File: src/rtl/mem_arb_pkg.sv
// rtl/mem_arb_pkg.sv - shared types and constants for the memory arbiter
package mem_arb_pkg;

    localparam int DATA_W_DEF = 32;
    localparam int STRB_W     = DATA_W_DEF / 8;

    typedef enum logic [1:0] {
        IDLE  = 2'd0,
        ISSUE = 2'd1,
        WAIT  = 2'd2,
        RESP  = 2'd3
    } arb_state_t;

    typedef enum logic {
        OWN_FETCH = 1'b0,
        OWN_DATA  = 1'b1
    } owner_t;

endpackage

File: src/rtl/mem_arb_pick.sv
// rtl/mem_arb_pick.sv - combinational winner selection between fetch and data
// Ports: i_req, d_req (requests); rr_last (last granted owner, only when
// MEM_ARBITER_RR_EN is defined); grant (any request); winner (selected owner).
// Macro MEM_ARBITER_RR_EN selects round-robin; otherwise data beats fetch.
module mem_arb_pick
    import mem_arb_pkg::*;
(
    input  logic   i_req,
    input  logic   d_req,
`ifdef MEM_ARBITER_RR_EN
    input  owner_t rr_last,
`endif
    output logic   grant,
    output owner_t winner
);

    always_comb begin
        grant  = i_req | d_req;
        winner = OWN_FETCH;
`ifdef MEM_ARBITER_RR_EN
        // On a tie, whoever was not served last goes next.
        if (i_req && d_req) begin
            winner = (rr_last == OWN_DATA) ? OWN_FETCH : OWN_DATA;
        end else if (d_req) begin
            winner = OWN_DATA;
        end
`else
        if (d_req) begin
            winner = OWN_DATA;
        end
`endif
    end

endmodule

File: src/rtl/mem_arbiter.sv
// rtl/mem_arbiter.sv - shares one memory port between fetch and data requesters
// Ports: clk/rst (sync active-high); fetch side i_req/i_addr -> i_done/i_rdata;
// data side d_req/d_we/d_wstrb/d_addr/d_wdata -> d_done/d_rdata; memory side
// m_valid/m_we/m_wstrb/m_addr/m_wdata out, m_ready/m_resp/m_rdata in.
// Macro MEM_ARBITER_RR_EN enables round-robin arbitration on simultaneous requests.
module mem_arbiter
    import mem_arb_pkg::*;
#(
    parameter int ADDR_W = 32,
    parameter int DATA_W = 32
) (
    input  logic                clk,
    input  logic                rst,
    input  logic                i_req,
    input  logic [ADDR_W-1:0]   i_addr,
    output logic                i_done,
    output logic [DATA_W-1:0]   i_rdata,
    input  logic                d_req,
    input  logic                d_we,
    input  logic [DATA_W/8-1:0] d_wstrb,
    input  logic [ADDR_W-1:0]   d_addr,
    input  logic [DATA_W-1:0]   d_wdata,
    output logic                d_done,
    output logic [DATA_W-1:0]   d_rdata,
    output logic                m_valid,
    input  logic                m_ready,
    output logic                m_we,
    output logic [DATA_W/8-1:0] m_wstrb,
    output logic [ADDR_W-1:0]   m_addr,
    output logic [DATA_W-1:0]   m_wdata,
    input  logic                m_resp,
    input  logic [DATA_W-1:0]   m_rdata
);

    arb_state_t          state_q, state_d;
    owner_t              owner_q, owner_d;
    logic                m_valid_q, m_valid_d;
    logic                m_we_q, m_we_d;
    logic [DATA_W/8-1:0] m_wstrb_q, m_wstrb_d;
    logic [ADDR_W-1:0]   m_addr_q, m_addr_d;
    logic [DATA_W-1:0]   m_wdata_q, m_wdata_d;
    logic                i_done_q, i_done_d;
    logic                d_done_q, d_done_d;
    logic [DATA_W-1:0]   i_rdata_q, i_rdata_d;
    logic [DATA_W-1:0]   d_rdata_q, d_rdata_d;
    logic                grant;
    owner_t              winner;

`ifdef MEM_ARBITER_RR_EN
    owner_t              rr_last_q, rr_last_d;
`endif

    mem_arb_pick u_pick (
        .i_req   (i_req),
        .d_req   (d_req),
`ifdef MEM_ARBITER_RR_EN
        .rr_last (rr_last_q),
`endif
        .grant   (grant),
        .winner  (winner)
    );

    always_comb begin
        state_d   = state_q;
        owner_d   = owner_q;
        m_valid_d = m_valid_q;
        m_we_d    = m_we_q;
        m_wstrb_d = m_wstrb_q;
        m_addr_d  = m_addr_q;
        m_wdata_d = m_wdata_q;
        i_rdata_d = i_rdata_q;
        d_rdata_d = d_rdata_q;
        i_done_d  = 1'b0;
        d_done_d  = 1'b0;
`ifdef MEM_ARBITER_RR_EN
        rr_last_d = rr_last_q;
`endif
        case (state_q)
            IDLE: begin
                if (grant) begin
                    owner_d   = winner;
                    m_valid_d = 1'b1;
                    state_d   = ISSUE;
`ifdef MEM_ARBITER_RR_EN
                    rr_last_d = winner;
`endif
                    if (winner == OWN_DATA) begin
                        m_we_d    = d_we;
                        // Loads never carry strobes onto the memory port.
                        m_wstrb_d = d_we ? d_wstrb : '0;
                        m_addr_d  = d_addr;
                        m_wdata_d = d_wdata;
                    end else begin
                        m_we_d    = 1'b0;
                        m_wstrb_d = '0;
                        m_addr_d  = i_addr;
                        m_wdata_d = '0;
                    end
                end
            end
            ISSUE: begin
                if (m_ready) begin
                    m_valid_d = 1'b0;
                    state_d   = WAIT;
                end
            end
            WAIT: begin
                if (m_resp) begin
                    if (owner_q == OWN_DATA) begin
                        d_rdata_d = m_rdata;
                        d_done_d  = 1'b1;
                    end else begin
                        i_rdata_d = m_rdata;
                        i_done_d  = 1'b1;
                    end
                    state_d = RESP;
                end
            end
            RESP: begin
                // Done pulses here; no grant so the requester can drop req.
                state_d = IDLE;
            end
            default: state_d = IDLE;
        endcase
    end

    always_ff @(posedge clk) begin
        if (rst) begin
            state_q   <= IDLE;
            owner_q   <= OWN_FETCH;
            m_valid_q <= 1'b0;
            m_we_q    <= 1'b0;
            m_wstrb_q <= '0;
            m_addr_q  <= '0;
            m_wdata_q <= '0;
            i_rdata_q <= '0;
            d_rdata_q <= '0;
            i_done_q  <= 1'b0;
            d_done_q  <= 1'b0;
`ifdef MEM_ARBITER_RR_EN
            rr_last_q <= OWN_FETCH;
`endif
        end else begin
            state_q   <= state_d;
            owner_q   <= owner_d;
            m_valid_q <= m_valid_d;
            m_we_q    <= m_we_d;
            m_wstrb_q <= m_wstrb_d;
            m_addr_q  <= m_addr_d;
            m_wdata_q <= m_wdata_d;
            i_rdata_q <= i_rdata_d;
            d_rdata_q <= d_rdata_d;
            i_done_q  <= i_done_d;
            d_done_q  <= d_done_d;
`ifdef MEM_ARBITER_RR_EN
            rr_last_q <= rr_last_d;
`endif
        end
    end

    assign m_valid = m_valid_q;
    assign m_we    = m_we_q;
    assign m_wstrb = m_wstrb_q;
    assign m_addr  = m_addr_q;
    assign m_wdata = m_wdata_q;
    assign i_done  = i_done_q;
    assign d_done  = d_done_q;
    assign i_rdata = i_rdata_q;
    assign d_rdata = d_rdata_q;

endmodule

File: config.mk
export PLATFORM = ihp-sg13g2
export DESIGN_NAME = mem_arbiter
export DESIGN_NICKNAME = d
export VERILOG_FILES = /design/src/rtl/mem_arb_pkg.sv /design/src/rtl/mem_arb_pick.sv /design/src/rtl/mem_arbiter.sv
export SDC_FILE = /design/constraint.sdc
export NUM_CORES = 1
export LEC_CHECK = 0
export BUFFER_PORTS_ARGS = -buffer_cell sg13g2_buf_2
export CORE_UTILIZATION = 25
export DETAILED_ROUTE_END_ITERATION = 10
export HOLD_SLACK_MARGIN = 0.1
export REMOVE_ABC_BUFFERS = 1
export SETUP_SLACK_MARGIN = 0.4
export SYNTH_ARGS = -nofsm -noshare
export SYNTH_HDL_FRONTEND = slang
export SYNTH_SLANG_ARGS = --single-unit
File: constraint.sdc
create_clock -name clk -period 1.2 [get_ports clk]
set_input_delay 0.18 -clock clk [delete_from_list [all_inputs] [get_ports clk]]
set_output_delay 0.18 -clock clk [all_outputs]
set_load 0.1 [all_outputs]
==> results of run 1 <==
[cell families (layout without fill, tap and decap cells)]
kind of cell | count (synthesis) | after routing | synth area share, %
muxes | 97 | 97 | 14.5
other | 1 | 139 | 0.0597
buffers and inverters | 65 | 616 | 5.34
AOI/OAI and AO/OA | 113 | 113 | 8.43
DFF | 139 | 139 | 56.0
and+or+nand+nor | 210 | 210 | 15.7
[final cells by class]
class / count / area [um2] / share of cell area, %
flip-flops and latches: 139 / 7060 / 27.8
clock inverters: 11 / 59.9 / 0.236
repair buffers: 555 / 10600 / 41.7
clock buffers: 49 / 1500 / 5.93
tie cells: 139 / 1010 / 3.98
multi-input cells: 420 / 5150 / 20.3
inverters: 1 / 5.44 / 0.0214
[critical path: stages, from the launching register on]
cell and delay, ns:
dfrbpq_2 0.20, buf_8 0.08, or2_2 0.17, buf_2 0.10, buf_8 0.09, buf_4 0.09, buf_16 0.08, nor3_2 0.10
nor3_2 0.05
[per-layer routing]
metal	global-route usage, %	wire (um)	up-vias
Metal1	-	-	3526
Metal2	21.3	24800	3398
Metal3	11.8	17300	196
Metal4	0.463	1500	2
Metal5	0	2	-
[state kept, by name, summed over array words and instances (netlist names), 2 cells and up]
signal   count
m_wdata     32
m_addr      32
i_rdata     32
d_rdata     32
state_q      2
m_wstrb      4
[worst min-delay path by stage]
| stage | to | slack, ns | depth (start not counted) |
|---|---|---|---|
| 2_1_floorplan | m_valid | 0.23 | 1 |
| 3_3_place_gp | m_addr[1] | 0.28 | 2 |
| 3_5_place_dp | m_addr[19] | 0.28 | 2 |
| 4_1_cts | m_addr[17] | 0.10 | 4 |
| 5_1_grt | m_wdata[25] | 0.11 | 3 |
| 6_report | m_wdata[25] | 0.12 | 3 |
[where the power goes]
group	switching, W	internal [W]
clock network	0.00177	0.00398
logic	0.00168	0.00177
registers	0.000181	0.00665
total	0.00363	0.0124
[layout by cell type (no fill, tap or decap)]
cell / Yosys / layout
a21oi_1: 73 / 62
a21oi_2: 0 / 11
buf_1: 44 / 130
buf_16: 1 / 131
buf_2: 11 / 156
buf_4: 1 / 9
buf_8: 7 / 104
dfrbpq_1: 139 / 3
dfrbpq_2: 0 / 136
dlygate4sd3_1: 0 / 74
inv_1: 1 / 12
mux2_1: 94 / 94
mux2_2: 3 / 3
nand2_1: 3 / 2
nand2_2: 0 / 1
nand3_1: 33 / 33
nand3b_1: 1 / 1
nand4_1: 4 / 4
nor2_1: 4 / 2
nor2_2: 1 / 3
nor2b_1: 96 / 96
nor3_1: 65 / 12
nor3_2: 0 / 53
o21ai_1: 40 / 40
or2_1: 2 / 1
or2_2: 1 / 2
tiehi: 1 / 139
[stage by stage]
| step | util (%) | setup WS (ns) | cell area, um2 | hold WS, ns |
|---|---|---|---|---|
| after CTS | 50.7 | 0.176 | 24100 | 0.102 |
| after floorplan | - | -0.837 | 12500 | 0.233 |
| after detailed placement | 34.0 | 0.0498 | 16200 | 0.282 |
| after global placement | 34.0 | 0.0557 | 16100 | 0.280 |
| after global routing | 53.5 | 0.0877 | 25400 | 0.112 |
| final | 53.5 | 0.140 | 25400 | 0.118 |
[what timing repair did]
| item | in CTS | in global routing |
|---|---|---|
| endpoints found under the hold margin | 107 | 0 |
| pin swaps | 50 | 62 |
| setup buffers | 62 | 38 |
| gates resized for setup | 576 | 86 |
| hold buffers | 74 | 0 |
| endpoints found under the setup margin | 272 | 272 |
==> impl_metrics.ini, run 1 <==
[floorplan]
top_level_ports = 275
die_w_um = 256
die_h_um = 256
num_rows = 57
start_util_pct = 25.6
core_area_mm2 = 0.0475
die_area_mm2 = 0.0653
taps = 0

[grt]
grt_antenna_before_repair = 0
overflow = 0
grt_pass1_wl_um = 59800
grt_start_max_net_pins = 17
grt_pass1_vias = 7276
grtUsageTotal_pct = 8.14

[drt]
antenna_left = 0
via_per_inst = 5.42
dr.pass1.iters = 5
initialDrtViolationCount = 423
wl_um = 43500
wl_per_cell_um = 33.1
drc = 0
vias = 7122

[timing]
finClkSkew_ns = 0.00650
period_share_pct = 88.3
final_max_slew_viol_count = 0
finalHoldViolations = 0
drv_fanout = 1
tns_ns = 0
clock.fmax_mhz = 944
rsz0062_at_grt = true
worst_pin_slew_ns = 0.229
timing.slew.headroom_pct = 90.9
fin_crit_ns = 1.06
setup_viol = 0

[power]
ir_drop_v = 0.0116
report.power.total_w = 0.0160
cellLeakagePower_nw = 1760
power_density_mw_per_mm2 = 631

[synthesis]
synth_top_area_share_pct = 56.0
synthCells = 625
synthesis.area_mm2 = 0.0122
synth-main-ff-cell = dfrbpq_1
synth_area_leaders = dfrbpq_1 56%, mux2_1 14%, nor2b_1 7.2%
yosys_warnings = 1
synth-seq-cells = 139
ys_seq_area_share_pct = 56.0
netlist_top_cells_count = 139 x dfrbpq_1, 96 x nor2b_1, 94 x mux2_1
synth_area_leader_cell = dfrbpq_1
synth_area_per_cell_um2 = 19.5
yosys.cell_types.count = 22
synthMostInstantiatedCell = dfrbpq_1

[cells_and_area]
drive_gt1_share_pct = 46.3
nNetsFinal = 1444
instances_no_fill = 1314
antennaDiodeCount = 0
fillers = 2290
areaGrowthSynthToFinish_pct = 109

[outcome]
violations = fanout limit
status = finished with violations

[clock_tree]
cts_tree = built
clkTransAtPathRegs_ns = 0.03
cts.path.max_buffers = 3
cts_root_buf = buf_8
cts_sinks = 139
cts_buffers = 49
h-tree-depth = 5
clock_latency_ns = 0.37

[worst_setup_path]
end_kind = flip-flop
crit_path_max_fanout = 5
startpoint = state_q[0]
reg2reg_slack_ns = 0.14
reg2regPathDepth = 8
worst_ep_arrival_time_ns = 1.31
path_class = flip-flop to flip-flop
r2r_end = m_addr[29]
setup.worst_path.end = m_addr[29]
timing.rr.start = state_q[0]
worstSetupStartpointType = flip-flop
worstPathRequired_ns = 1.45

[placed_design]
hpwl_um = 25600
gp_congestion = 0.570
io_buffer_count = 274
placed_cells = 1080

[job]
maxCapViolCount = 0

[hold_path]
hold_path_class = input pin to flip-flop
min_from = d_req
No activity file was read; power rests on OpenSTA's default activity.
==> inputs of run 2 (changes only) <==
--- a/config.mk
+++ b/config.mk
@@ -13,4 +13,5 @@
 export SETUP_SLACK_MARGIN = 0.4
 export SYNTH_ARGS = -nofsm -noshare
 export SYNTH_HDL_FRONTEND = slang
+export SYNTH_HIERARCHICAL = 1
 export SYNTH_SLANG_ARGS = --single-unit
==> impl_metrics.ini, run 2 <==
[timing]
drv_fanout = 1
finalHoldViolations = 0
period_share_pct = 79.0
final_max_slew_viol_count = 0
rsz0062_at_grt = true
fin_crit_ns = 0.948
setup_viol = 0
worst_pin_slew_ns = 0.203
timing.slew.headroom_pct = 91.9
clock.fmax_mhz = 1050
finClkSkew_ns = 0.00625

[cells_and_area]
final_util_pct = 53.5
areaGrowthSynthToFinish_pct = 109
multi_input_area_mm2 = 0.00451
antennaDiodeCount = 0
nNetsFinal = 1469
instances_no_fill = 1339
ff_latch_area_mm2 = 0.00705
drive_gt1_share_pct = 40.2
fillers = 2258
final_common_cell = buf_2
layout_common_cells = 155 x buf_2, 139 x tiehi, 135 x dfrbpq_2, 129 x buf_16, 125 x buf_1

[drt]
drc = 0
wl_um = 44900
vias = 7217
via_per_inst = 5.39
wl_per_cell_um = 33.5
initialDrtViolationCount = 567
dr.pass1.iters = 5
antenna_left = 0

[synthesis]
yosys.cell_types.count = 23
synthCells = 625
yosys_warnings = 4
synth-main-ff-cell = dfrbpq_1
synth-seq-cells = 139
synth_top_area_share_pct = 56.4
synthesis.area_mm2 = 0.0121
ys_seq_area_share_pct = 56.4
netlist_top_cells_count = 139 x dfrbpq_1, 97 x mux2_1, 97 x nor2b_1
synth_area_leader_cell = dfrbpq_1
synth_area_leaders = dfrbpq_1 56%, mux2_1 15%, nor2b_1 7.3%
synthMostInstantiatedCell = dfrbpq_1
synth_area_per_cell_um2 = 19.3

[placed_design]
placed_cells = 1077
hpwl_um = 26000
io_buffer_count = 274
gp_congestion = 0.584

[grt]
grtUsageTotal_pct = 8.58
use_metal3_pct = 12.8
overflow = 0
grt_pass1_vias = 7357
grt_start_max_net_pins = 17
top_usage_layer = Metal2
use_metal2_pct = 22.2
grt_antenna_before_repair = 0
grt_pass1_wl_um = 61600
use_metal4_pct = 0.320

[clock_tree]
cts_tree = built
cts_root_buf = buf_8
cts_sinks = 139
h-tree-depth = 5
clock_latency_ns = 0.37
clkTransAtPathRegs_ns = 0.03
cts.path.max_buffers = 3
cts_buffers = 49

[floorplan]
top_level_ports = 275
die_area_mm2 = 0.0649
taps = 0
die_h_um = 255
num_rows = 57
start_util_pct = 25.6
die_w_um = 255
core_area_mm2 = 0.0473

[worst_setup_path]
worstSetupStartpointType = flip-flop
end_kind = flip-flop
startpoint = state_q[1]
critPathMostFrequentCell = buf_8
worst_ep_arrival_time_ns = 1.19
setup.worst_path.end = i_rdata[25]
crit_family = flip-flops
worst-path-buf-inv = 2
r2r_end = i_rdata[25]
reg2reg_slack_ns = 0.25
timing.rr.start = state_q[1]
reg2regPathDepth = 5
crit_path_max_fanout = 8
path_class = flip-flop to flip-flop
cp_num_cells = 5
worstPathRequired_ns = 1.45
cpMaxStageDelayCell = dfrbpq_2
crit_chain = nand3b_1, nor2_2, buf_8, buf_8, mux2_1
slowest_delay_ns = 0.22

[power]
ir_drop_v = 0.00749
power_density_mw_per_mm2 = 609
report.power.total_w = 0.0154
cellLeakagePower_nw = 1760

[job]
maxCapViolCount = 0

[outcome]
violations = fanout limit
status = finished with violations

[hold_path]
hold_path_class = input pin to flip-flop
[run 2: cell count changes after synthesis, moves of 2 or more]
cell     before  now
nor3_1       65    1
a21oi_1      73   40
nand4_1       4   37
inv_1         1   33
o21ai_1      40   72
buf_1        44   33
buf_2        11   20
mux2_1       94   97
mux2_2        3    0
buf_4         1    3
buf_8         7    5
nand2_1       3    1
[run 2: worst min-delay path, cell delays in order]
cell	delay [ns]
buf_2	0.06
nand3b_1	0.06
buf_1	0.08
nor3_1	0.05
[run 2: layer usage]
metal | share of wire, % | wire length [um]
Metal5 | 0 | 0
Metal4 | 3.8 | 1680
Metal3 | 42 | 18700
Metal2 | 54 | 24400
[run 2: power by group]
part / total (W) / switching, W / internal, W
logic: 0.00284 / 0.00140 / 0.00144
clock network: 0.00579 / 0.00181 / 0.00398
registers: 0.00676 / 0.000156 / 0.00660
total: 0.0154 / 0.00337 / 0.0120
[run 2: through the flow]
stage	hold slack (ns)	setup TNS (ns)	setup slack [ns]	instance area [um2]
2_1_floorplan	0.233	-144.04	-1.60	12500
3_3_place_gp	0.287	-0.00812	-0.00812	16000
3_5_place_dp	0.291	-0.181	-0.0346	16000
4_1_cts	0.0990	0	0.249	23700
5_1_grt	0.103	0	0.164	25300
6_report	0.113	0	0.252	25300
[run 2: cells by family after synthesis]
logic type | after synthesis | share of synthesized area [%]
buf+inv | 95 | 6.37
other cells | 1 | 0.0601
flops | 139 | 56.4
mux | 97 | 14.6
simple gates | 180 | 14.1
compound gates | 113 | 8.52
[run 2: worst min-delay path by stage]
| stage | start | endpoint | slack, ns | depth (start not counted) |
|---|---|---|---|---|
| detailed placement | m_addr[13] | m_addr[13] | 0.29 | 2 |
| floorplan | rst | m_valid | 0.23 | 1 |
| finish | m_resp | i_done | 0.11 | 4 |
| CTS | m_resp | i_done | 0.1 | 4 |
| global placement | m_addr[10] | m_addr[10] | 0.29 | 2 |
| global route | d_addr[24] | m_addr[24] | 0.10 | 4 |
[run 2: layout make-up]
class	instances	area share (%)
timing repair buffer	577	43.3
sequential	139	27.9
multi-input combinational	390	17.9
clock buffer	49	5.95
tie	139	3.99
inverter	34	0.754
clock inverter	11	0.237
[run 2: repair_timing]
item	in CTS	in global routing
cloned	0	0
pin swaps	9	67
endpoints found under the setup margin	275	275
hold buffers	106	0
gates resized for setup	522	90
endpoints found under the hold margin	120	0
setup buffers	46	50
==> inputs of run 3 (changes only) <==
==> constraint.sdc (replaced) <==
create_clock -name clk -period 0.9 [get_ports clk]
set_input_delay 0.135 -clock clk [delete_from_list [all_inputs] [get_ports clk]]
set_output_delay 0.135 -clock clk [all_outputs]
set_load 0.1 [all_outputs]
==> impl_metrics.ini, run 3 (synthesized netlist as in run 2, its figures left out) <==
[drt]
wl_um = 42100
via_per_inst = 5.27
wl_per_cell_um = 32.6
dr.pass1.iters = 4
antenna_left = 0
vias = 6806
initialDrtViolationCount = 408
drc = 0

[timing]
finalHoldViolations = 13
final_max_slew_viol_count = 0
setup_ws_ns = -0.0881
setup_viol = 102
timing.slew.headroom_pct = 91.3
rsz0062_at_grt = true
clock.fmax_mhz = 1010
drv_fanout = 1
fin_crit_ns = 0.988
worst_pin_slew_ns = 0.218
period_share_pct = 110
finClkSkew_ns = 0.0176
whs_ns = -0.0360

[worst_setup_path]
worst-path-buf-inv = 4
crit_family = buffers and inverters
slowest_delay_ns = 0.20
worstSetupStartpointType = flip-flop
cpMaxStageDelayCell = dfrbpq_2
crit_chain = buf_2, nand2b_2, buf_8, buf_4, buf_8, o21ai_1, a21oi_1
worst_ep_arrival_time_ns = 1.24
end_kind = flip-flop
worstPathRequired_ns = 1.16
path_class = flip-flop to flip-flop
critPathMostFrequentCell = buf_8
crit_path_max_fanout = 8

[placed_design]
io_buffer_count = 274
placed_cells = 1091
hpwl_um = 26300
gp_congestion = 0.585
dpl_worst_slack_ns = -0.264

[clock_tree]
cts.path.max_buffers = 3
cts_root_buf = buf_8
h-tree-depth = 5
cts_sinks = 139
clock_latency_ns = 0.37
cts_buffers = 49
clkTransAtPathRegs_ns = 0.03
cts_tree = built

[outcome]
status = finished with violations
violations = hold timing, fanout limit, setup timing

[floorplan]
top_level_ports = 275
die_area_mm2 = 0.0649
num_rows = 57
start_util_pct = 25.6
taps = 0
core_area_mm2 = 0.0473
die_w_um = 255
die_h_um = 255

[hold_path]
hold_path_class = input pin to flip-flop

[grt]
grt_start_max_net_pins = 17
grt_pass1_vias = 6834
grt_pass1_wl_um = 54900
grt_antenna_before_repair = 0
overflow = 0
grtUsageTotal_pct = 7.57

[cells_and_area]
drive_gt1_share_pct = 43.1
nNetsFinal = 1422
layout_common_cells = 166 x buf_2, 141 x buf_16, 139 x tiehi, 136 x dfrbpq_2, 123 x buf_1
instances_no_fill = 1292
final_util_pct = 52.2
final_common_cell = buf_2
areaGrowthSynthToFinish_pct = 104
antennaDiodeCount = 0

[job]
maxCapViolCount = 0

[power]
report.power.total_w = 0.0204
ir_drop_v = 0.0285
cellLeakagePower_nw = 1770
power_density_mw_per_mm2 = 825
run 3: changes by cell type in the layout (fill, tap and decap cells not counted), moves of 2 or more:
cell,previous run,this run
buf_4,8,14
buf_16,129,141
buf_2,155,166
buf_8,103,91
dlygate4sd3_1,106,44
buf_1,125,123
run 3: stage by stage:
step           instance area [um2]  TNS (ns)
3_3_place_gp                 16400    -14.19
5_1_grt                      24700    -11.75
6_report                     24700     -3.20
2_1_floorplan                12500   -181.96
4_1_cts                      22900     -3.87
3_5_place_dp                 16400    -15.96
run 3: worst paths after layout:
check | slack [ns] | depth (start not counted) | to | start
max | -0.09 | 7 | m_wstrb[0] | state_q[1]
min | -0.04 | 3 | m_wdata[20] | d_wdata[20]
max reg2reg | -0.09 | 7 | m_wstrb[0] | state_q[1]
min reg2reg | 0.32 | 2 | m_addr[20] | m_addr[20]
run 3: routing by layer:
| layer | GRT usage [%] | wire length, um | up-vias |
|---|---|---|---|
| Metal1 | - | - | 3457 |
| Metal2 | 18.4 | 22600 | 3178 |
| Metal3 | 12.5 | 18300 | 171 |
| Metal4 | 0.0200 | 1200 | 0 |
| Metal5 | 0 | 0 | - |
run 3: cell type report:
type / instances / area (um2)
flip-flops and latches: 139 / 7060
fillers: 2374 / 22600
tie cells: 139 / 1010
multi-input cells: 390 / 4520
inverters: 34 / 187
clock buffers: 49 / 1500
repair buffers: 530 / 10400
clock inverters: 11 / 59.9
run 3: timing repair:
item | 4_1_cts | 5_1_grt
endpoints found under the hold margin | 136 | 115
cloned | 0 | 0
setup endpoints to repair | 275 | 275
setup buffers | 50 | 47
gates resized for setup | 523 | 70
hold buffers | 22 | 22
pin swaps | 19 | 18
run 3: worst min-delay path: cells and delay by family:
| kind | cells | cell delay (ns) |
|---|---|---|
| AO/OA/AOI/OAI | 1 | 0.06 |
| AND/OR/NAND/NOR | 1 | 0.05 |
| buffers and inverters | 1 | 0.06 |
run 3: where the power goes:
part | switching [W] | internal [W]
combinational | 0.00182 | 0.00181
sequential | 0.000214 | 0.00880
clock | 0.00242 | 0.00531
total | 0.00445 | 0.0159
